This run uses the ASAP7 PDK with modified .lib files. The gates' delay, capacitance and power values were changed, so the results differ from those of the original ASAP7. The other PDK files (.lef, .gds, wire RC) are unchanged.

## config.mk

```make
export PLATFORM = asap7
export DESIGN_NAME = dlx_debug_ctrl_flat
export DESIGN_NICKNAME = d
export VERILOG_FILES = /design/src/rtl/dlx_debug_ctrl_if.sv /design/src/rtl/dlx_debug_ctrl.sv /design/src/flat_wrapper.sv
export SDC_FILE = /design/constraint.sdc
export NUM_CORES = 1
export LEC_CHECK = 0
export BC_NLDM_LIB_FILES = /design/modified/asap7sc7p5t_AO_RVT_FF_nldm_211120.lib /design/modified/asap7sc7p5t_INVBUF_RVT_FF_nldm_220122.lib /design/modified/asap7sc7p5t_OA_RVT_FF_nldm_211120.lib /design/modified/asap7sc7p5t_SIMPLE_RVT_FF_nldm_211120.lib /design/modified/asap7sc7p5t_SEQ_RVT_FF_nldm_220123.lib
export BUFFER_PORTS_ARGS = -buffer_cell BUFx2_ASAP7_75t_R
export CAP_MARGIN = 25
export CORE_MARGIN = 1
export CORE_UTILIZATION = 30
export CORNER = BC
export DETAILED_ROUTE_END_ITERATION = 12
export HOLD_SLACK_MARGIN = 3.0
export MAX_ROUTING_LAYER = M5
export PLACE_DENSITY = 0.59
export SLEW_MARGIN = 20
export SYNTH_ARGS = -nofsm -noshare
export SYNTH_HDL_FRONTEND = slang
export SYNTH_SLANG_ARGS = --single-unit
```

## constraint.sdc

```tcl
# times in ps, capacitances in fF
create_clock -name clock -period 420 [get_ports clock]
set_clock_uncertainty 10 [all_clocks]
set_input_delay 42 -clock clock [delete_from_list [all_inputs] [get_ports clock]]
set_output_delay 42 -clock clock [all_outputs]
set_load 2 [all_outputs]
```

## src/rtl/dlx_debug_ctrl_if.sv

```systemverilog
// UART byte-FIFO handshake bundle: the debug controller is the master, the FIFO pair is the slave.
interface dlx_debug_ctrl_if;
  logic [7:0] rx_data;
  logic       rx_empty;
  logic       rd;
  logic [7:0] tx_data;
  logic       tx_full;
  logic       wr;

  modport master (input rx_data, rx_empty, tx_full, output rd, tx_data, wr);
  modport slave  (output rx_data, rx_empty, tx_full, input rd, tx_data, wr);
endinterface

```

## src/rtl/dlx_debug_ctrl.sv

```systemverilog
// Host command sequencer for the DLX core: decodes run/step/pause/dump bytes, gates the core
// enable, and streams a snapshot of the debug vector LSB-first into the UART transmit FIFO.
module dlx_debug_ctrl #(
  parameter int unsigned DEBUG_BYTES = 4,
  parameter logic [7:0]  CMD_RUN     = 8'h63,
  parameter logic [7:0]  CMD_STEP    = 8'h73,
  parameter logic [7:0]  CMD_PAUSE   = 8'h70,
  parameter logic [7:0]  CMD_DUMP    = 8'h72
) (
  input  logic                     clock,
  input  logic                     reset,
  dlx_debug_ctrl_if.master         uart,
  input  logic [DEBUG_BYTES*8-1:0] debug_signal,
  input  logic                     halt,
  output logic                     enable,
  output logic                     busy
);

  localparam int unsigned      IDX_W    = (DEBUG_BYTES > 1) ? $clog2(DEBUG_BYTES) : 1;
  localparam logic [IDX_W-1:0] LAST_IDX = IDX_W'(DEBUG_BYTES - 1);

  localparam logic [2:0] IDLE   = 3'd0;
  localparam logic [2:0] DECODE = 3'd1;
  localparam logic [2:0] RUN    = 3'd2;
  localparam logic [2:0] STEP   = 3'd3;
  localparam logic [2:0] SNAP   = 3'd4;
  localparam logic [2:0] SEND   = 3'd5;

  logic [2:0]               state;
  logic [2:0]               state_next;
  logic [7:0]               cmd;
  logic [DEBUG_BYTES*8-1:0] snapshot;
  logic [IDX_W-1:0]         idx;
  logic                     pop;
  logic                     push;

  // In RUN, halt has priority over a queued pause byte; any other queued byte is left untouched.
  always_comb begin
    state_next = state;
    pop        = 1'b0;
    push       = 1'b0;
    case (state)
      IDLE: begin
        if (!uart.rx_empty) begin
          pop        = 1'b1;
          state_next = DECODE;
        end
      end
      DECODE: begin
        case (cmd)
          CMD_RUN:  state_next = halt ? SNAP : RUN;
          CMD_STEP: state_next = halt ? SNAP : STEP;
          CMD_DUMP: state_next = SNAP;
          default:  state_next = IDLE;
        endcase
      end
      RUN: begin
        if (halt) begin
          state_next = SNAP;
        end else if (!uart.rx_empty && (uart.rx_data == CMD_PAUSE)) begin
          pop        = 1'b1;
          state_next = SNAP;
        end
      end
      STEP: state_next = SNAP;
      SNAP: state_next = SEND;
      SEND: begin
        if (!uart.tx_full) begin
          push = 1'b1;
          if (idx == LAST_IDX) begin
            state_next = IDLE;
          end
        end
      end
      default: state_next = IDLE;
    endcase
  end

  // Snapshot is frozen at SNAP so the frame in flight never sees later core activity.
  always_ff @(posedge clock or negedge reset) begin
    if (!reset) begin
      state    <= IDLE;
      cmd      <= 8'h00;
      snapshot <= '0;
      idx      <= '0;
    end else begin
      state <= state_next;
      if ((state == IDLE) && pop) begin
        cmd <= uart.rx_data;
      end
      if (state == SNAP) begin
        snapshot <= debug_signal;
        idx      <= '0;
      end else if (push) begin
        idx <= idx + IDX_W'(1);
      end
    end
  end

  assign uart.rd      = pop && reset;
  assign uart.wr      = push;
  assign uart.tx_data = snapshot[{idx, 3'b000} +: 8];
  assign enable       = (state == RUN) || (state == STEP);
  assign busy         = (state != IDLE);

endmodule

```

## src/flat_wrapper.sv

```systemverilog
// flat-port wrapper written by rule: the top's interface ports become plain ports
module dlx_debug_ctrl_flat 
#(
  parameter int unsigned DEBUG_BYTES = 4,
  parameter logic [7:0]  CMD_RUN     = 8'h63,
  parameter logic [7:0]  CMD_STEP    = 8'h73,
  parameter logic [7:0]  CMD_PAUSE   = 8'h70,
  parameter logic [7:0]  CMD_DUMP    = 8'h72
)
  (clock, reset, debug_signal, halt, enable, busy, uart_rx_data, uart_rx_empty, uart_tx_full, uart_rd, uart_tx_data, uart_wr);
  dlx_debug_ctrl_if uart_i ();
  input  logic clock;
  input  logic reset;
  input  logic [DEBUG_BYTES*8-1:0] debug_signal;
  input  logic halt;
  output logic enable;
  output logic busy;
  input wire logic [$bits(uart_i.rx_data)-1:0] uart_rx_data;
  input wire logic [$bits(uart_i.rx_empty)-1:0] uart_rx_empty;
  input wire logic [$bits(uart_i.tx_full)-1:0] uart_tx_full;
  output wire logic [$bits(uart_i.rd)-1:0] uart_rd;
  output wire logic [$bits(uart_i.tx_data)-1:0] uart_tx_data;
  output wire logic [$bits(uart_i.wr)-1:0] uart_wr;
  assign uart_i.rx_data = uart_rx_data;
  assign uart_i.rx_empty = uart_rx_empty;
  assign uart_i.tx_full = uart_tx_full;
  assign uart_rd = uart_i.rd;
  assign uart_tx_data = uart_i.tx_data;
  assign uart_wr = uart_i.wr;
  dlx_debug_ctrl #(.DEBUG_BYTES(DEBUG_BYTES), .CMD_RUN(CMD_RUN), .CMD_STEP(CMD_STEP), .CMD_PAUSE(CMD_PAUSE), .CMD_DUMP(CMD_DUMP)) u_core (.clock(clock), .reset(reset), .uart(uart_i), .debug_signal(debug_signal), .halt(halt), .enable(enable), .busy(busy));
endmodule
```

## asap7_excerpts/config.mk

```make
# Some lines of asap7/config.mk
# A value set with ?= is a default, which the design's own settings replace.
export DONT_USE_CELLS          = *x1p*_ASAP7* *xp*_ASAP7*
export DONT_USE_CELLS          += SDF* ICG*
export IO_PLACER_H             ?= M4
export IO_PLACER_V             ?= M5
export PLACE_DENSITY ?= 0.60
export MIN_ROUTING_LAYER       ?= M2
export MIN_CLK_ROUTING_LAYER   ?= M4
export MAX_ROUTING_LAYER       ?= M7
```

## asap7_excerpts/tech.lef

```lef
# Some lines of asap7/lef/asap7_tech_1x_201209.lef
LAYER M1
  TYPE ROUTING ;
  DIRECTION VERTICAL ;
  PITCH 0.036 ;
  WIDTH 0.018 ;
END M1
LAYER M2
  TYPE ROUTING ;
  DIRECTION HORIZONTAL ;
  WIDTH 0.018 ;
  PITCH 0.045 0.036 ;
END M2
LAYER M3
  TYPE ROUTING ;
  DIRECTION VERTICAL ;
  PITCH 0.036 ;
  WIDTH 0.018 ;
END M3
LAYER M4
  TYPE ROUTING ;
  DIRECTION HORIZONTAL ;
  PITCH 0.048 ;
  WIDTH 0.024 ;
END M4
LAYER M5
  TYPE ROUTING ;
  DIRECTION VERTICAL ;
  PITCH 0.048 ;
  WIDTH 0.024 ;
END M5
LAYER M6
  TYPE ROUTING ;
  DIRECTION HORIZONTAL ;
  PITCH 0.064 ;
  WIDTH 0.032 ;
END M6
LAYER M7
  TYPE ROUTING ;
  DIRECTION VERTICAL ;
  PITCH 0.064 ;
  WIDTH 0.032 ;
  TYPE ROUTING ;
  DIRECTION VERTICAL ;
END M7
# Some lines of asap7/lef/asap7sc7p5t_28_R_1x_220121a.lef
SITE asap7sc7p5t
  CLASS CORE ;
  SIZE 0.054 BY 0.270 ;
END asap7sc7p5t
```

## asap7_excerpts/setRC.tcl

```tcl
# Some lines of asap7/setRC.tcl
# kohm/um and fF/um, for estimates until the routed wires are extracted.
set_layer_rc -layer M2 -resistance 4.62311E-02 -capacitance 1.84542E-01
set_layer_rc -layer M3 -resistance 3.63251E-02 -capacitance 1.53955E-01
set_layer_rc -layer M4 -resistance 2.03083E-02 -capacitance 1.89434E-01
set_layer_rc -layer M5 -resistance 1.93005E-02 -capacitance 1.71593E-01
set_layer_rc -layer M6 -resistance 1.18619E-02 -capacitance 1.76146E-01
set_layer_rc -layer M7 -resistance 1.25311E-02 -capacitance 1.47030E-01
set_wire_rc -signal -resistance 3.23151E-02 -capacitance 1.73323E-01
set_wire_rc -clock -resistance 5.13971E-02 -capacitance 1.44549E-01
```

## asap7_excerpts/modified/cells.lib

```liberty
/* modified .lib: these are not the original PDK's values */
/* Excerpt of the modified library that the flow read. It holds, for a selection of cell families,
   the type with the most instances after synthesis of the first run. Some cells of the worst setup
   path after synthesis of the first run are included. Delay tables are given for some arcs of that
   path, cut to the rows and columns near its slews and loads. The other tables are samples, cut to
   their first index points. Units and nominal conditions, the same in each file, are given once.
   Everything else is left out. */
/* /design/modified/asap7sc7p5t_AO_RVT_FF_nldm_211120.lib (modified) */
library (asap7sc7p5t_AO_RVT_FF_nldm_211120) {
  delay_model : table_lookup;
  capacitive_load_unit (1,ff);
  leakage_power_unit : "1pW";
  time_unit : "1ps";
  voltage_unit : "1V";
  input_threshold_pct_fall : 50;
  input_threshold_pct_rise : 50;
  nom_voltage : 0.77;
  output_threshold_pct_fall : 50;
  output_threshold_pct_rise : 50;
  slew_lower_threshold_pct_fall : 10;
  slew_lower_threshold_pct_rise : 10;
  slew_upper_threshold_pct_fall : 90;
  slew_upper_threshold_pct_rise : 90;
  lu_table_template (delay_template_7x7_x1) {
    variable_1 : input_net_transition;
    variable_2 : total_output_net_capacitance;
  }
  power_lut_template (power_template_7x7_x1) {
    variable_1 : input_transition_time;
    variable_2 : total_output_net_capacitance;
  }
  cell (AO21x1_ASAP7_75t_R) {
    area : 0.08748;
    leakage_power () {
      value : 79.5546;
    }
    pin (Y) {
      direction : output;
      function : "(A1 * A2) + (B)";
      timing () {
        related_pin : "A1";
        timing_sense : positive_unate;
        timing_type : combinational;
        cell_rise (delay_template_7x7_x1) {
          index_1 ("5, 10");
          index_2 ("0.72, 1.44, 2.88");
          values ( \
            "18.4582, 21.8634, 27.9626", \
            "19.7725, 23.1833, 29.2743" \
          );
        }
      }
      internal_power () {
        related_pin : "B";
        when : "(!A1 * !A2)";
        rise_power (power_template_7x7_x1) {
          index_1 ("5, 10");
          index_2 ("0.72, 1.44");
          values ( \
            "0.090931, 0.0952088", \
            "0.0865649, 0.0900849" \
          );
        }
      }
    }
    pin (A1) {
      direction : input;
      capacitance : 0.78121;
      rise_capacitance : 0.78121;
      fall_capacitance : 0.770612;
    }
    pin (A2) {
      direction : input;
      capacitance : 0.799058;
      rise_capacitance : 0.799058;
      fall_capacitance : 0.798841;
    }
    pin (B) {
      direction : input;
      capacitance : 0.799423;
      rise_capacitance : 0.789791;
      fall_capacitance : 0.799423;
    }
  }
}
/* /design/modified/asap7sc7p5t_INVBUF_RVT_FF_nldm_220122.lib (modified) */
library (asap7sc7p5t_INVBUF_RVT_FF_nldm_211120) {
  lu_table_template (delay_template_7x7_x1) {
    variable_1 : input_net_transition;
    variable_2 : total_output_net_capacitance;
  }
  cell (BUFx2_ASAP7_75t_R) {
    area : 0.0729;
    leakage_power () {
      value : 108.723;
    }
    pin (Y) {
      direction : output;
      function : "A";
    }
    pin (A) {
      direction : input;
      capacitance : 0.721303;
      rise_capacitance : 0.721303;
      fall_capacitance : 0.720883;
    }
  }
  cell (BUFx4f_ASAP7_75t_R) {
    area : 0.11664;
    pin (Y) {
      direction : output;
      function : "A";
      timing () {
        related_pin : "A";
        timing_sense : positive_unate;
        timing_type : combinational;
        cell_fall (delay_template_7x7_x1) {
          index_1 ("20, 40");
          index_2 ("5.76, 11.52");
          values ( \
            "26.6144, 31.721", \
            "32.9729, 38.2321" \
          );
        }
      }
    }
    pin (A) {
      direction : input;
      capacitance : 1.36244;
      rise_capacitance : 1.36244;
      fall_capacitance : 1.36174;
    }
  }
  cell (INVx1_ASAP7_75t_R) {
    area : 0.04374;
    leakage_power () {
      value : 40.7702;
    }
    pin (Y) {
      direction : output;
      function : "!A";
    }
    pin (A) {
      direction : input;
      capacitance : 1.0119;
      rise_capacitance : 1.01184;
      fall_capacitance : 1.0119;
    }
  }
  cell (INVx3_ASAP7_75t_R) {
    area : 0.0729;
    pin (Y) {
      direction : output;
      function : "!A";
      timing () {
        related_pin : "A";
        timing_sense : negative_unate;
        timing_type : combinational;
        cell_rise (delay_template_7x7_x1) {
          index_1 ("10, 20, 40");
          index_2 ("2.88, 5.76");
          values ( \
            "9.05489, 12.4417", \
            "11.8384, 16.2811", \
            "15.8262, 21.8046" \
          );
        }
      }
    }
    pin (A) {
      direction : input;
      capacitance : 2.89999;
      rise_capacitance : 2.89883;
      fall_capacitance : 2.89999;
    }
  }
}
/* /design/modified/asap7sc7p5t_OA_RVT_FF_nldm_211120.lib (modified) */
library (asap7sc7p5t_OA_RVT_FF_nldm_211120) {
  lu_table_template (delay_template_7x7_x1) {
    variable_1 : input_net_transition;
    variable_2 : total_output_net_capacitance;
  }
  cell (OA211x2_ASAP7_75t_R) {
    area : 0.11664;
    leakage_power () {
      value : 151.621;
    }
    pin (Y) {
      direction : output;
      function : "(A1 * B * C) + (A2 * B * C)";
    }
    pin (A1) {
      direction : input;
      capacitance : 0.800926;
      rise_capacitance : 0.794226;
      fall_capacitance : 0.800926;
    }
    pin (A2) {
      direction : input;
      capacitance : 0.84422;
      rise_capacitance : 0.843699;
      fall_capacitance : 0.84422;
    }
    pin (B) {
      direction : input;
      capacitance : 0.646785;
      rise_capacitance : 0.646785;
      fall_capacitance : 0.636831;
    }
    pin (C) {
      direction : input;
      capacitance : 0.661946;
      rise_capacitance : 0.661946;
      fall_capacitance : 0.64993;
    }
  }
  cell (OA21x2_ASAP7_75t_R) {
    area : 0.10206;
    pin (Y) {
      direction : output;
      function : "(A1 * B) + (A2 * B)";
      timing () {
        related_pin : "A1";
        timing_sense : positive_unate;
        timing_type : combinational;
        cell_fall (delay_template_7x7_x1) {
          index_1 ("10, 20, 40");
          index_2 ("1.44, 2.88");
          values ( \
            "30.514, 34.706", \
            "34.2304, 38.4095", \
            "40.1052, 44.42" \
          );
        }
      }
    }
    pin (A1) {
      direction : input;
      capacitance : 0.915168;
      rise_capacitance : 0.902978;
      fall_capacitance : 0.915168;
    }
    pin (A2) {
      direction : input;
      capacitance : 0.959765;
      rise_capacitance : 0.959765;
      fall_capacitance : 0.959663;
    }
    pin (B) {
      direction : input;
      capacitance : 0.941755;
      rise_capacitance : 0.941755;
      fall_capacitance : 0.931293;
    }
  }
}
/* /design/modified/asap7sc7p5t_SIMPLE_RVT_FF_nldm_211120.lib (modified) */
library (asap7sc7p5t_SIMPLE_RVT_FF_nldm_250407) {
  lu_table_template (delay_template_7x7) {
    variable_1 : input_net_transition;
    variable_2 : total_output_net_capacitance;
  }
  power_lut_template (power_template_7x7) {
    variable_1 : input_transition_time;
    variable_2 : total_output_net_capacitance;
  }
  cell (AND2x2_ASAP7_75t_R) {
    area : 0.08748;
    cell_leakage_power : 130.687;
    leakage_power () {
      value : 130.687;
    }
    pin (Y) {
      direction : output;
      function : "(A * B)";
    }
    pin (A) {
      direction : input;
      capacitance : 0.701253;
      rise_capacitance : 0.701253;
      fall_capacitance : 0.687253;
    }
    pin (B) {
      direction : input;
      capacitance : 0.715494;
      rise_capacitance : 0.714412;
      fall_capacitance : 0.715494;
    }
  }
  cell (AND3x4_ASAP7_75t_R) {
    area : 0.20412;
    pin (Y) {
      direction : output;
      function : "(A * B * C)";
      timing () {
        related_pin : "C";
        timing_sense : positive_unate;
        timing_type : combinational;
        cell_fall (delay_template_7x7) {
          index_1 ("10, 20, 40, 80");
          index_2 ("2.88, 5.76, 11.52");
          values ( \
            "34.1706, 38.1507, 44.7025", \
            "39.5697, 43.554, 50.0907", \
            "49.6338, 53.6726, 60.2657", \
            "64.5502, 68.9553, 75.8696" \
          );
        }
      }
    }
    pin (A) {
      direction : input;
      capacitance : 1.34572;
      rise_capacitance : 1.34321;
      fall_capacitance : 1.34572;
    }
    pin (B) {
      direction : input;
      capacitance : 1.29048;
      rise_capacitance : 1.29048;
      fall_capacitance : 1.25045;
    }
    pin (C) {
      direction : input;
      capacitance : 1.33448;
      rise_capacitance : 1.33448;
      fall_capacitance : 1.29307;
    }
  }
  cell (NAND2x1_ASAP7_75t_R) {
    area : 0.08748;
    cell_leakage_power : 67.9112;
    leakage_power () {
      value : 67.9112;
    }
    pin (Y) {
      direction : output;
      function : "(!A) + (!B)";
      timing () {
        related_pin : "A";
        timing_sense : negative_unate;
        timing_type : combinational;
        cell_rise (delay_template_7x7) {
          index_1 ("5, 10, 20");
          index_2 ("0.72, 1.44, 2.88");
          values ( \
            "14.5793, 18.3435, 25.6607", \
            "17.6607, 21.4474, 28.8144", \
            "23.1133, 27.6189, 35.2763" \
          );
        }
      }
    }
    pin (A) {
      direction : input;
      capacitance : 1.26241;
      rise_capacitance : 1.26241;
      fall_capacitance : 1.22301;
    }
    pin (B) {
      direction : input;
      capacitance : 1.26424;
      rise_capacitance : 1.26236;
      fall_capacitance : 1.26424;
    }
  }
  cell (NOR2x1_ASAP7_75t_R) {
    area : 0.08748;
    cell_leakage_power : 71.103;
    leakage_power () {
      value : 71.103;
    }
    pin (Y) {
      direction : output;
      function : "(!A * !B)";
      internal_power () {
        related_pin : "B";
        rise_power (power_template_7x7) {
          index_1 ("5, 10");
          index_2 ("0.72, 1.44");
          values ( \
            "0.588605, 0.602207", \
            "0.573481, 0.584762" \
          );
        }
      }
    }
    pin (A) {
      direction : input;
      capacitance : 1.27464;
      rise_capacitance : 1.23172;
      fall_capacitance : 1.27464;
    }
    pin (B) {
      direction : input;
      capacitance : 1.2919;
      rise_capacitance : 1.2919;
      fall_capacitance : 1.28961;
    }
  }
  cell (NOR2x2_ASAP7_75t_R) {
    area : 0.1458;
    pin (Y) {
      direction : output;
      function : "(!A * !B)";
      timing () {
        related_pin : "B";
        timing_sense : negative_unate;
        timing_type : combinational;
        cell_fall (delay_template_7x7) {
          index_1 ("5, 10, 20");
          index_2 ("5.76, 11.52, 23.04");
          values ( \
            "13.7669, 22.1132, 38.6519", \
            "15.6355, 24.0404, 40.6176", \
            "19.3686, 27.8952, 44.529" \
          );
        }
      }
    }
    pin (A) {
      direction : input;
      capacitance : 2.46672;
      rise_capacitance : 2.38537;
      fall_capacitance : 2.46672;
    }
    pin (B) {
      direction : input;
      capacitance : 2.6051;
      rise_capacitance : 2.6051;
      fall_capacitance : 2.60016;
    }
  }
  cell (OR5x1_ASAP7_75t_R) {
    area : 0.11664;
    cell_leakage_power : 84.0975;
    leakage_power () {
      value : 84.0975;
    }
    pin (Y) {
      direction : output;
      function : "(A) + (B) + (C) + (D) + (E)";
      timing () {
        related_pin : "A";
        timing_sense : positive_unate;
        timing_type : combinational;
        cell_rise (delay_template_7x7) {
          index_1 ("5, 10");
          index_2 ("0.72, 1.44");
          values ( \
            "18.3446, 21.6221", \
            "20.6691, 23.9462" \
          );
        }
      }
    }
    pin (A) {
      direction : input;
      capacitance : 0.641094;
      rise_capacitance : 0.641094;
      fall_capacitance : 0.638943;
    }
    pin (B) {
      direction : input;
      capacitance : 0.5904;
      rise_capacitance : 0.577525;
      fall_capacitance : 0.5904;
    }
    pin (C) {
      direction : input;
      capacitance : 0.588136;
      rise_capacitance : 0.574636;
      fall_capacitance : 0.588136;
    }
    pin (D) {
      direction : input;
      capacitance : 0.588594;
      rise_capacitance : 0.574046;
      fall_capacitance : 0.588594;
    }
    pin (E) {
      direction : input;
      capacitance : 0.634663;
      rise_capacitance : 0.619188;
      fall_capacitance : 0.634663;
    }
  }
  cell (TIEHIx1_ASAP7_75t_R) {
    area : 0.04374;
    cell_leakage_power : 1.09835;
    leakage_power () {
      value : 1.09835;
    }
    pin (H) {
      direction : output;
      function : "1";
    }
  }
  cell (XOR2x2_ASAP7_75t_R) {
    area : 0.16038;
    cell_leakage_power : 140.371;
    leakage_power () {
      value : 140.371;
    }
    pin (Y) {
      direction : output;
      function : "(A * !B) + (!A * B)";
      timing () {
        related_pin : "A";
        timing_sense : non_unate;
        timing_type : combinational;
        cell_rise (delay_template_7x7) {
          index_1 ("5, 10, 20");
          index_2 ("1.44, 2.88, 5.76");
          values ( \
            "29.808, 33.1441, 38.823", \
            "31.7015, 35.0429, 40.7206", \
            "34.9945, 38.3386, 44.02" \
          );
        }
      }
    }
    pin (A) {
      direction : input;
      capacitance : 1.00578;
      rise_capacitance : 0.927906;
      fall_capacitance : 1.00578;
    }
    pin (B) {
      direction : input;
      capacitance : 1.09256;
      rise_capacitance : 1.09256;
      fall_capacitance : 1.08595;
    }
  }
}
/* /design/modified/asap7sc7p5t_SEQ_RVT_FF_nldm_220123.lib (modified) */
library (asap7sc7p5t_SEQ_RVT_FF_nldm_220123) {
  lu_table_template (delay_template_7x7) {
    variable_1 : input_net_transition;
    variable_2 : total_output_net_capacitance;
  }
  power_lut_template (passive_power_template_7x1) {
    variable_1 : input_transition_time;
  }
  cell (DFFASRHQNx1_ASAP7_75t_R) {
    area : 0.37908;
    leakage_power () {
      value : 211.645;
    }
    pin (QN) {
      direction : output;
      function : "IQN";
      timing () {
        related_pin : "CLK";
        timing_sense : non_unate;
        timing_type : rising_edge;
        cell_fall (delay_template_7x7) {
          index_1 ("5, 10, 20");
          index_2 ("0.72, 1.44");
          values ( \
            "42.366, 46.9112", \
            "44.1433, 48.6944", \
            "47.3939, 51.9377" \
          );
        }
      }
    }
    pin (CLK) {
      direction : input;
      capacitance : 0.558499;
      rise_capacitance : 0.558499;
      fall_capacitance : 0.558283;
      internal_power () {
        when : "(!D * !RESETN * !SETN * !QN)";
        rise_power (passive_power_template_7x1) {
          index_1 ("5, 10, 20");
          values ( \
            "0.3345, 0.32966, 0.324972" \
          );
        }
      }
    }
    pin (D) {
      direction : input;
      capacitance : 0.692006;
      rise_capacitance : 0.692006;
      fall_capacitance : 0.688767;
    }
    pin (RESETN) {
      direction : input;
      capacitance : 0.891229;
      rise_capacitance : 0.891229;
      fall_capacitance : 0.888336;
    }
    pin (SETN) {
      direction : input;
      capacitance : 1.29255;
      rise_capacitance : 1.28994;
      fall_capacitance : 1.29255;
    }
    ff (IQN,IQNN) {
      clear : "!SETN";
      clocked_on : "CLK";
      next_state : "!D";
      preset : "!RESETN";
    }
  }
}
```

# results with the modified .lib
Cells and area after synthesis of the first run, for the excerpt's cell types
Cells by type: AO21x1 (count 58, total area 5.074 um^2); NOR2x1 (count 54, total area 4.724 um^2); DFFASRHQNx1 (count 45, total area 17.059 um^2); INVx1 (count 23, total area 1.006 um^2); NAND2x1 (count 13, total area 1.137 um^2); OA211x2 (count 11, total area 1.283 um^2); BUFx2 (count 8, total area 0.583 um^2); OR5x1 (count 3, total area 0.350 um^2); BUFx4f (count 2, total area 0.233 um^2); AND2x2 (count 2, total area 0.175 um^2); AND3x4 (count 1, total area 0.204 um^2); XOR2x2 (count 1, total area 0.160 um^2); NOR2x2 (count 1, total area 0.146 um^2); OA21x2 (count 1, total area 0.102 um^2); INVx3 (count 1, total area 0.073 um^2); TIEHIx1 (count 1, total area 0.044 um^2); types not in the excerpt (12) (count 18, total area 1.837 um^2); total (count 243, total area 34.190 um^2).

Cell delays on the worst setup path before layout of the first run
OpenSTA, ideal clock, no wires.

Path type: reg-to-output. Clock arrival at the launching flip-flop: 0.0 ps.

Arc by arc: DFFASRHQNx1 (pins CLK to QN, edge in and out rise to fall, input slew 0.0 ps, output load 1.36 fF, arc delay 44.6 ps); BUFx4f (pins A to Y, edge in and out fall to fall, input slew 21.5 ps, output load 9.79 fF, arc delay 30.7 ps); AND3x4 (pins C to Y, edge in and out fall to fall, input slew 21.2 ps, output load 4.16 fF, arc delay 42.0 ps); INVx3 (pins A to Y, edge in and out fall to rise, input slew 17.3 ps, output load 5.42 fF, arc delay 14.8 ps); NOR2x2 (pins B to Y, edge in and out rise to fall, input slew 18.7 ps, output load 10.39 fF, arc delay 25.7 ps); BUFx4f (pins A to Y, edge in and out fall to fall, input slew 36.8 ps, output load 8.60 fF, arc delay 34.5 ps); OA21x2 (pins A1 to Y, edge in and out fall to fall, input slew 20.1 ps, output load 2.00 fF, arc delay 35.9 ps).

Arrival time: 228.2 ps. Data required time: 368.0 ps. Path slack: 139.8 ps.

# results with the modified .lib
==> flow_metrics.tcl, run 1 <==
set metrics [dict create \
    overflow 0 \
    period_needed_ps 394 \
    fin_crit_sh_pct 93.8 \
    final_common_cell "BUFx2" \
    hold_violations 0 \
    rsz0062_at_grt "false" \
    wl_per_cell_um 1.54 \
    ctsLongestPathBuffers 2 \
    row_count 39 \
    fin_cells 457 \
    slew_violations 0 \
    cts_buffers 5 \
    drt_iter0_drc 52 \
    clock_latency_ps 61 \
    syn-cell-area_um2 34.2 \
    ff2ff_path_depth 4 \
    dp_hpwl_um 537 \
    viasPerCell 5.58 \
    syn_area_per_cell_um2 0.141 \
    ioPinCount 57 \
    max_cap_viol_count 0 \
    synth_xor_area_share_pct 0.469 \
    whs_path_depth 3 \
    grt_pass1_vias 2435 \
    end_kind "output port" \
    yosysSeqAreaShare_pct 49.9 \
    power_density_mw_per_mm2 18800 \
    setup-violations-final 0 \
    critical_path_class "reg -> out" \
    synth_compound_area_share_pct 19.6 \
    status "finished clean" \
    timing.fmax_ghz 2.54 \
    post_cts.repair.setup_buffers 0 \
    antenna_left 0 \
    synth-adder-area-share_pct 0 \
    grt_max_degree 66 \
    worstHoldStart "debug_signal[16]" \
    grt_first_pass_wirelength_um 1150 \
    gp_congestion 0.544 \
    cp_max_fo 10 \
    port_buffers 56 \
    tns_ps 0 \
    synth_comb_area_leader "simple AND/OR/NAND/NOR gates" \
    leakage_nw 24.5 \
    path_clk_slew_ps 28 \
    postRouteWirelength_um 704 \
    tightest_slew_ps 240 \
    cts-resized-gates 0 \
    synth_cell_types 28 \
    placed_cells 409 \
    die_area_um2 161 \
    fill_cells 585 \
    die_w_um 12.7 \
    synth_seq_cells 45 \
    track_usage_pct 7.14 \
    antenna_cells 0 \
    cts_tree "built" \
    crit_arrival_ps 342 \
    vias 2550 \
    r2r_end "u_core.snapshot[18]$_DFFE_PN0P_" \
    die_y_um 12.7 \
    post-route-drc-count 0 \
    cp-start-kind "flip-flop" \
    synth_simple_gate_area_share_pct 22.9 \
    ys_warn_count 1 \
    numClockSinks 45 \
    area_growth_pct 32.8 \
    hp-class "in -> reg" \
    min_to "u_core.snapshot[16]$_DFFE_PN0P_" \
    drt-pass1-iter-count 3 \
    final_cell_mix "96 x BUFx2, 58 x AO21x1, 54 x NOR2x1" \
    nets 423 \
    worstPathRequired_ps 368 \
    slew_headroom_pct 25.0 \
    htreeDepth 2 \
    synthCells 243 \
    initial_utilization_pct 30.5 \
    coreArea_um2 112 \
    r2r_start "u_core.state[2]$_DFFE_PN0P_" \
    regToRegSetupSlack_ps 95 \
    root_buffer "BUFx4" \
    drive_above_1_share_pct 34.3 \
    ir_drop_uv 5300 \
]
==> worst max-delay path, stage by stage, from the launching register on <==
cell,delay [ps]
DFFASRHQNx1,86
INVx1,57
OA211x2,85
AO21x1,29
BUFx2,24
==> worst max-delay path by stage <==
| stage | from | end | slack [ps] | depth (start not counted) |
|---|---|---|---|---|
| 2_1_floorplan | u_core.state[1]$_DFFE_PN0P_ | uart_rd | 140 | 6 |
| 3_3_place_gp | u_core.state[1]$_DFFE_PN0P_ | uart_rd | 95 | 5 |
| 3_5_place_dp | u_core.state[1]$_DFFE_PN0P_ | uart_rd | 95 | 5 |
| 4_1_cts | u_core.state[1]$_DFFE_PN0P_ | uart_rd | 25 | 5 |
| 5_1_grt | u_core.state[1]$_DFFE_PN0P_ | uart_rd | 17 | 5 |
| 6_report | u_core.idx[1]$_DFFE_PN0P_ | uart_tx_data[3] | 26 | 4 |
==> report_power, final <==
| group | switching [mW] | internal (mW) |
|---|---|---|
| logic | 0.208 | 0.186 |
| clock network | 0.0585 | 0.0456 |
| registers | 0.0964 | 0.260 |
| total | 0.363 | 0.492 |
==> cells in the mapped netlist <==
library cell | number | area, um^2
INVx1 | 23 | 1.01
BUFx3 | 5 | 0.437
INVx2 | 1 | 0.0583
AND3x1 | 1 | 0.0875
BUFx2 | 8 | 0.583
OA211x2 | 11 | 1.28
AOI21x1 | 1 | 0.117
OR4x1 | 3 | 0.306
XOR2x2 | 1 | 0.160
OAI21x1 | 1 | 0.117
NAND2x2 | 1 | 0.146
NAND3x1 | 1 | 0.160
NOR2x1 | 54 | 4.72
AND2x2 | 2 | 0.175
BUFx4f | 2 | 0.233
NAND2x1 | 13 | 1.14
AND3x4 | 1 | 0.204
OR4x2 | 1 | 0.117
NOR2x2 | 1 | 0.146
DFFASRHQNx1 | 45 | 17.1
AO21x1 | 58 | 5.07
INVx3 | 1 | 0.0729
OR5x1 | 3 | 0.350
OA21x2 | 1 | 0.102
TIEHIx1 | 1 | 0.0437
AND3x2 | 1 | 0.102
AND4x1 | 1 | 0.102
OR3x1 | 1 | 0.0875
==> per-layer routing <==
| metal | global-route usage, % | up-vias | wire [um] |
|---|---|---|---|
| M5 | 1.39 | 0 | 18 |
| M3 | 10.2 | 132 | 326 |
| M7 | - | - | 0 |
| M4 | 1.84 | 26 | 54 |
| M6 | - | 0 | 0 |
| M2 | 13.5 | 1373 | 306 |
| M1 | - | 1019 | - |
==> registers in the layout, summed over array words and instances (netlist names) <==
signal and cells:
u_core.snapshot 32, u_core.cmd 8, u_core.state 3, u_core.idx 2
==> final cells by class <==
type                    count  area (um^2)  area share, %
clock inverters             2        0.131          0.289
clock buffers               6        0.685           1.51
inverters                  25         1.14           2.51
tie cells                  45         1.97           4.34
repair buffers             99         7.32           16.1
flip-flops and latches     45         17.1           37.6
well taps                  78         2.27           5.01
multi-input cells         157         14.8           32.6
==> per-stage QoR <==
stage / hold WS, ps / utilization, % / total power [mW] / setup WS, ps / instance area (um^2)
after floorplan: 12.4 / - / 0.671 / 140 / 36.1
after global placement: 57.9 / 37.2 / 0.746 / 95.3 / 41.7
after global routing: 4.27 / 40.5 / 0.889 / 16.7 / 45.4
final: 6.20 / 40.5 / 0.855 / 26.2 / 45.4
after CTS: 5.50 / 40.5 / 0.861 / 24.6 / 45.4
after detailed placement: 57.9 / 37.2 / 0.748 / 95.0 / 41.7
==> repair_timing <==
item | 4_1_cts | 5_1_grt
hold buffers | 40 | 0
endpoints found under the setup margin | 0 | 0
endpoints found under the hold margin | 40 | 0
==> logic make-up (layout without fill, tap and decap cells) <==
logic type | count (synthesis) | in the layout
AND/OR/NAND/NOR | 84 | 84
AO/OA/AOI/OAI | 72 | 72
flip-flops | 45 | 45
buffers and inverters | 40 | 132
other | 1 | 45
XOR/XNOR | 1 | 1
No activity file was read; power rests on OpenSTA's default activity.
==> run 2, diff against run 1 <==
--- a/config.mk
+++ b/config.mk
@@ -14,7 +14,7 @@
 export DETAILED_ROUTE_END_ITERATION = 12
 export HOLD_SLACK_MARGIN = 3.0
 export MAX_ROUTING_LAYER = M5
-export PLACE_DENSITY = 0.59
+export PLACE_DENSITY_LB_ADDON = 0.05
 export SLEW_MARGIN = 20
 export SYNTH_ARGS = -nofsm -noshare
 export SYNTH_HDL_FRONTEND = slang
# results with the modified .lib
==> run 2 against run 1 <==
Compared with the run above: via count is 0.75% lower; combinational power is 1% higher; wire length is 7.2% higher; critical endpoint is now uart_tx_data[0]; largest cell class unchanged; largest power group unchanged.
==> flow_metrics.tcl, run 2 (synthesized netlist as in run 1, its figures left out) <==
set metrics [dict create \
    internal_power_uw 486 \
    ioPinCount 57 \
    cts_tree "built" \
    fin_util_pct 40.6 \
    clock_latency_ps 62 \
    max_cap_viol_count 0 \
    worst_path_max_delay_cell "DFFASRHQNx1" \
    p_comb_share_pct 47.0 \
    die_w_um 12.7 \
    fill_cells 606 \
    port_buffers 56 \
    cts_buffers 5 \
    slowest_delay_ps 88 \
    ir_drop_uv 4210 \
    tns_ps 0 \
    leakage_nw 24.7 \
    worstPathRequired_ps 368 \
    rsz0062_at_grt "false" \
    die_y_um 12.7 \
    root_buffer "BUFx4" \
    initial_utilization_pct 30.5 \
    hp-class "in -> reg" \
    gp_congestion 0.536 \
    antenna_cells 0 \
    path_clk_slew_ps 28 \
    switchingPower_uw 363 \
    largest_reg_flops 32 \
    slew_headroom_pct 51.7 \
    drive_above_1_share_pct 34.6 \
    post-route-drc-count 0 \
    coreArea_um2 112 \
    post_cts.repair.setup_buffers 0 \
    row_count 39 \
    crit_arrival_ps 352 \
    antenna_left 0 \
    timing.fmax_ghz 2.47 \
    viasPerCell 5.51 \
    crit_chain "INVx1, OA211x2, AO21x1, BUFx2" \
    nets 425 \
    critical_path_class "reg -> out" \
    final_common_cell "BUFx2" \
    postRouteWirelength_um 755 \
    dp_hpwl_um 554 \
    area_growth_pct 33.2 \
    fin_crit_sh_pct 96.3 \
    status "finished clean" \
    numClockSinks 45 \
    fin_ws_ps 15.7 \
    grt_max_degree 46 \
    htreeDepth 2 \
    grt_first_pass_wirelength_um 1220 \
    tightest_slew_ps 155 \
    cp-start-kind "flip-flop" \
    final_cell_mix "99 x BUFx2, 58 x AO21x1, 54 x NOR2x1" \
    period_needed_ps 404 \
    p_clk_share_pct 11.4 \
    drt_iter0_drc 29 \
    sw_frac_of_total_pct 42.8 \
    regMostFlops "u_core.snapshot" \
    pwr-share-seq_pct 41.6 \
    track_usage_pct 7.79 \
    ctsLongestPathBuffers 2 \
    hold_violations 0 \
    setup-violations-final 0 \
    drt-pass1-iter-count 2 \
    power_density_mw_per_mm2 18700 \
    largestRegisters "u_core.snapshot: 32 flops, u_core.cmd: 8 flops, u_core.state: 3 flops" \
    grt_pass1_vias 2455 \
    slew_violations 0 \
    end_kind "output port" \
    die_area_um2 161 \
    cp_max_fo 10 \
    vias 2531 \
    post-place-ws_ps 82.3 \
    wl_per_cell_um 1.64 \
    overflow 0 \
]
==> run 2: cell count changes in the layout (fill, tap and decap cells not counted) <==
cell	before	now
BUFx2	96	99
BUFx3	2	3
BUFx6f	1	2
BUFx8	1	0
INVx2	2	1
INVx3	2	1
==> run 2: metal layers <==
metal	routed length [um]	share of wire, %	vias to the layer above	GRT usage, %
M1	-	-	1023	-
M2	337	45	1381	14.6
M3	356	47	98	11.2
M4	38	5.0	29	1.74
M5	23	3.0	0	1.75
M6	0	0	0	-
M7	0	0	-	-
==> run 2: cell type report <==
class	instances	area (um^2)	area share (%)
sequential	45	17.1	37.5
multi-input combinational	157	14.8	32.5
timing repair buffer	101	7.55	16.6
tap	78	2.27	5.00
tie	45	1.97	4.32
inverter	25	1.14	2.50
clock buffer	8	0.729	1.60
==> run 2: timing repair <==
| action | in CTS | in global routing |
|---|---|---|
| hold buffers | 40 | 0 |
| resized for setup | 0 | 0 |
| hold endpoints to repair | 40 | 0 |
==> run 2: final timing paths <==
kind,start,end,cells past startpoint,slack (ps)
worst max register to register,u_core.state[1]$_DFFE_PN0P_,u_core.snapshot[4]$_DFFE_PN0P_,4,101
min in group asynchronous,reset,u_core.snapshot[31]$_DFFE_PN0P_,2,17
worst min-delay path,uart_rx_data[2],u_core.cmd[2]$_DFFE_PN0P_,3,7
max in group asynchronous,reset,u_core.snapshot[26]$_DFFE_PN0P_,2,346
worst min register to register,u_core.cmd[5]$_DFFE_PN0P_,u_core.cmd[5]$_DFFE_PN0P_,2,61
worst max-delay path,u_core.idx[1]$_DFFE_PN0P_,uart_tx_data[0],4,16
==> run 2: through the flow <==
stage	instance area [um^2]	cells	total power, mW	hold slack [ps]
after floorplan	36.1	287	0.671	12.4
after global placement	41.9	411	0.754	57.6
after detailed placement	41.9	411	0.752	57.8
after CTS	45.5	459	0.858	5.80
after global routing	45.5	459	0.887	3.86
final	45.5	459	0.850	7.39
==> run 2: critical path, delay by kind of cell, from the launching register on <==
family / cells / cell delay, ps
AOI/OAI and AO/OA: 2 / 116
DFF: 1 / 88
buffers and inverters: 2 / 85
==> run 2: power by group through the flow <==
stage	sequential [mW]	combinational, mW	clock [mW]
after floorplan	0.331	0.339	0
after global placement	0.361	0.393	0
after detailed placement	0.360	0.393	0
after CTS	0.355	0.403	0.100
after global routing	0.361	0.422	0.104
final	0.354	0.399	0.0969
==> run 3, diff against run 2 <==
--- a/config.mk
+++ b/config.mk
@@ -15,6 +15,7 @@
 export HOLD_SLACK_MARGIN = 3.0
 export MAX_ROUTING_LAYER = M5
 export PLACE_DENSITY_LB_ADDON = 0.05
+export SKIP_LAST_GASP = 1
 export SLEW_MARGIN = 20
 export SYNTH_ARGS = -nofsm -noshare
 export SYNTH_HDL_FRONTEND = slang
--- a/constraint.sdc
+++ b/constraint.sdc
@@ -3,4 +3,4 @@
 set_clock_uncertainty 10 [all_clocks]
 set_input_delay 42 -clock clock [delete_from_list [all_inputs] [get_ports clock]]
 set_output_delay 42 -clock clock [all_outputs]
-set_load 2 [all_outputs]
+set_load 0.5 [all_outputs]
# results with the modified .lib
==> run 3 against run 2 <==
Compared with the run above: largest power group unchanged; final cell count up 2.0%; die area unchanged; highest routed layer unchanged; wire length increased by 2.1%.
==> flow_metrics.tcl, run 3 (synthesized netlist as in run 1, its figures left out) <==
set metrics [dict create \
    status "finished clean" \
    fin_area_um2 46.8 \
    final_common_cell "BUFx2" \
    fin_crit_sh_pct 95.3 \
    crit_start "u_core.idx[1]$_DFFE_PN0P_" \
    slew_violations 0 \
    r2r_start "u_core.state[1]$_DFFE_PN0P_" \
    hp-class "in -> reg" \
    die_y_um 12.7 \
    crit_arrival_ps 348 \
    total_power_uw 894 \
    viasPerCell 5.56 \
    use_m3_pct 11.3 \
    slew_headroom_pct 53.9 \
    cts_tree "built" \
    rsz0062_at_grt "false" \
    row_count 39 \
    numClockSinks 45 \
    wl_per_cell_um 1.65 \
    antenna_cells 0 \
    area_growth_pct 36.9 \
    drt-pass1-iter-count 3 \
    cts_buffers 5 \
    port_buffers 56 \
    cp_max_fo 10 \
    grt_max_degree 46 \
    ctsLongestPathBuffers 2 \
    timing.fmax_ghz 2.50 \
    regToRegSetupSlack_ps 115 \
    final_cell_mix "105 x BUFx2, 58 x AO21x1, 54 x NOR2x1" \
    nets 434 \
    worstHoldStart "debug_signal[20]" \
    end_kind "output port" \
    use_m4_pct 1.79 \
    power_density_mw_per_mm2 19100 \
    crit_chain "INVx1, OA211x2, AO21x1, BUFx2" \
    post_cts.repair.setup_buffers 0 \
    slowest_delay_ps 87 \
    track_usage_pct 7.78 \
    postRouteWirelength_um 771 \
    placed_cells 411 \
    path_clk_slew_ps 29 \
    clock_latency_ps 62 \
    root_buffer "BUFx4" \
    largestRegisters "u_core.snapshot: 32 flops, u_core.cmd: 8 flops, u_core.state: 3 flops" \
    max_cap_viol_count 0 \
    dp_hpwl_um 564 \
    worstPathRequired_ps 368 \
    place_area_um2 41.9 \
    vias 2603 \
    htreeDepth 2 \
    tns_ps 0 \
    die_area_um2 161 \
    drt_iter0_drc 54 \
    min_to "u_core.snapshot[20]$_DFFE_PN0P_" \
    leakage_nw 26.1 \
    m2_usage_pct 14.3 \
    cts-resized-gates 0 \
    grt-busiest-layer "M2" \
    regMostFlops "u_core.snapshot" \
    whs_path_depth 3 \
    tightest_slew_ps 148 \
    grt_pass1_vias 2454 \
    period_needed_ps 400 \
    ir_drop_uv 5110 \
    antenna_left 0 \
    critical_path_class "reg -> out" \
    grt_first_pass_wirelength_um 1230 \
    initial_utilization_pct 30.5 \
    hold_violations 0 \
    largest_reg_flops 32 \
    post-route-drc-count 0 \
    coreArea_um2 112 \
    drive_above_1_share_pct 36.2 \
    r2r_end "u_core.snapshot[22]$_DFFE_PN0P_" \
    overflow 0 \
    worst_path_max_delay_cell "DFFASRHQNx1" \
    die_w_um 12.7 \
    fin_cells 468 \
    cp-start-kind "flip-flop" \
    ioPinCount 57 \
    setup-violations-final 0 \
    ff2ff_path_depth 4 \
    gp_congestion 0.545 \
]
## run 3: report_power, final
part           total [mW]  switching (mW)  internal, mW  leakage (nW)
sequential          0.355          0.0942         0.260          5.63
clock               0.158          0.0616        0.0960          1.52
combinational       0.382           0.197         0.184          18.9
total               0.894           0.353         0.540          26.1
## run 3: layer usage
metal / vias to the layer above / routed length [um]
M7: - / 0
M4: 35 / 43
M6: 0 / 0
M1: 1041 / -
M2: 1418 / 338
M5: 0 / 25
M3: 109 / 363
## run 3: how the worst max path moves through the flow
| stage | depth (start not counted) | slack [ps] | end |
|---|---|---|---|
| floorplan | 6 | 148 | uart_rd |
| global placement | 4 | 89 | uart_tx_data[0] |
| detailed placement | 4 | 86 | uart_tx_data[0] |
| CTS | 4 | 14 | uart_tx_data[0] |
| global route | 4 | 4 | uart_tx_data[0] |
| finish | 4 | 20 | uart_tx_data[0] |
## run 3: what timing repair did
action	4_1_cts	5_1_grt
setup endpoints to repair	0	0
endpoints found under the hold margin	40	9
hold buffers	40	9
## run 3: cell type report
class / count / area (um^2)
Fill cell: 625 / 65.2
Sequential cell: 45 / 17.1
Multi-Input combinational cell: 157 / 14.8
Timing Repair Buffer: 110 / 8.21
Tap cell: 78 / 2.27
Tie cell: 45 / 1.97
Clock buffer: 8 / 1.36
Inverter: 25 / 1.14
## run 3: worst max-delay path: cells and delay by family, from the launching register on
family / cells / cell delay, ps
AOI/OAI and AO/OA: 2 / 116
DFF: 1 / 87
buffers and inverters: 2 / 81
## run 3: per-stage QoR
stage / hold slack [ps] / util, % / setup WS [ps]
3_3_place_gp: 57.7 / 37.4 / 89.1
2_1_floorplan: 12.4 / - / 148
3_5_place_dp: 57.7 / 37.4 / 86.1
6_report: 5.19 / 41.8 / 19.7
4_1_cts: 3.19 / 41.2 / 14.2
5_1_grt: 3.04 / 41.8 / 4.47
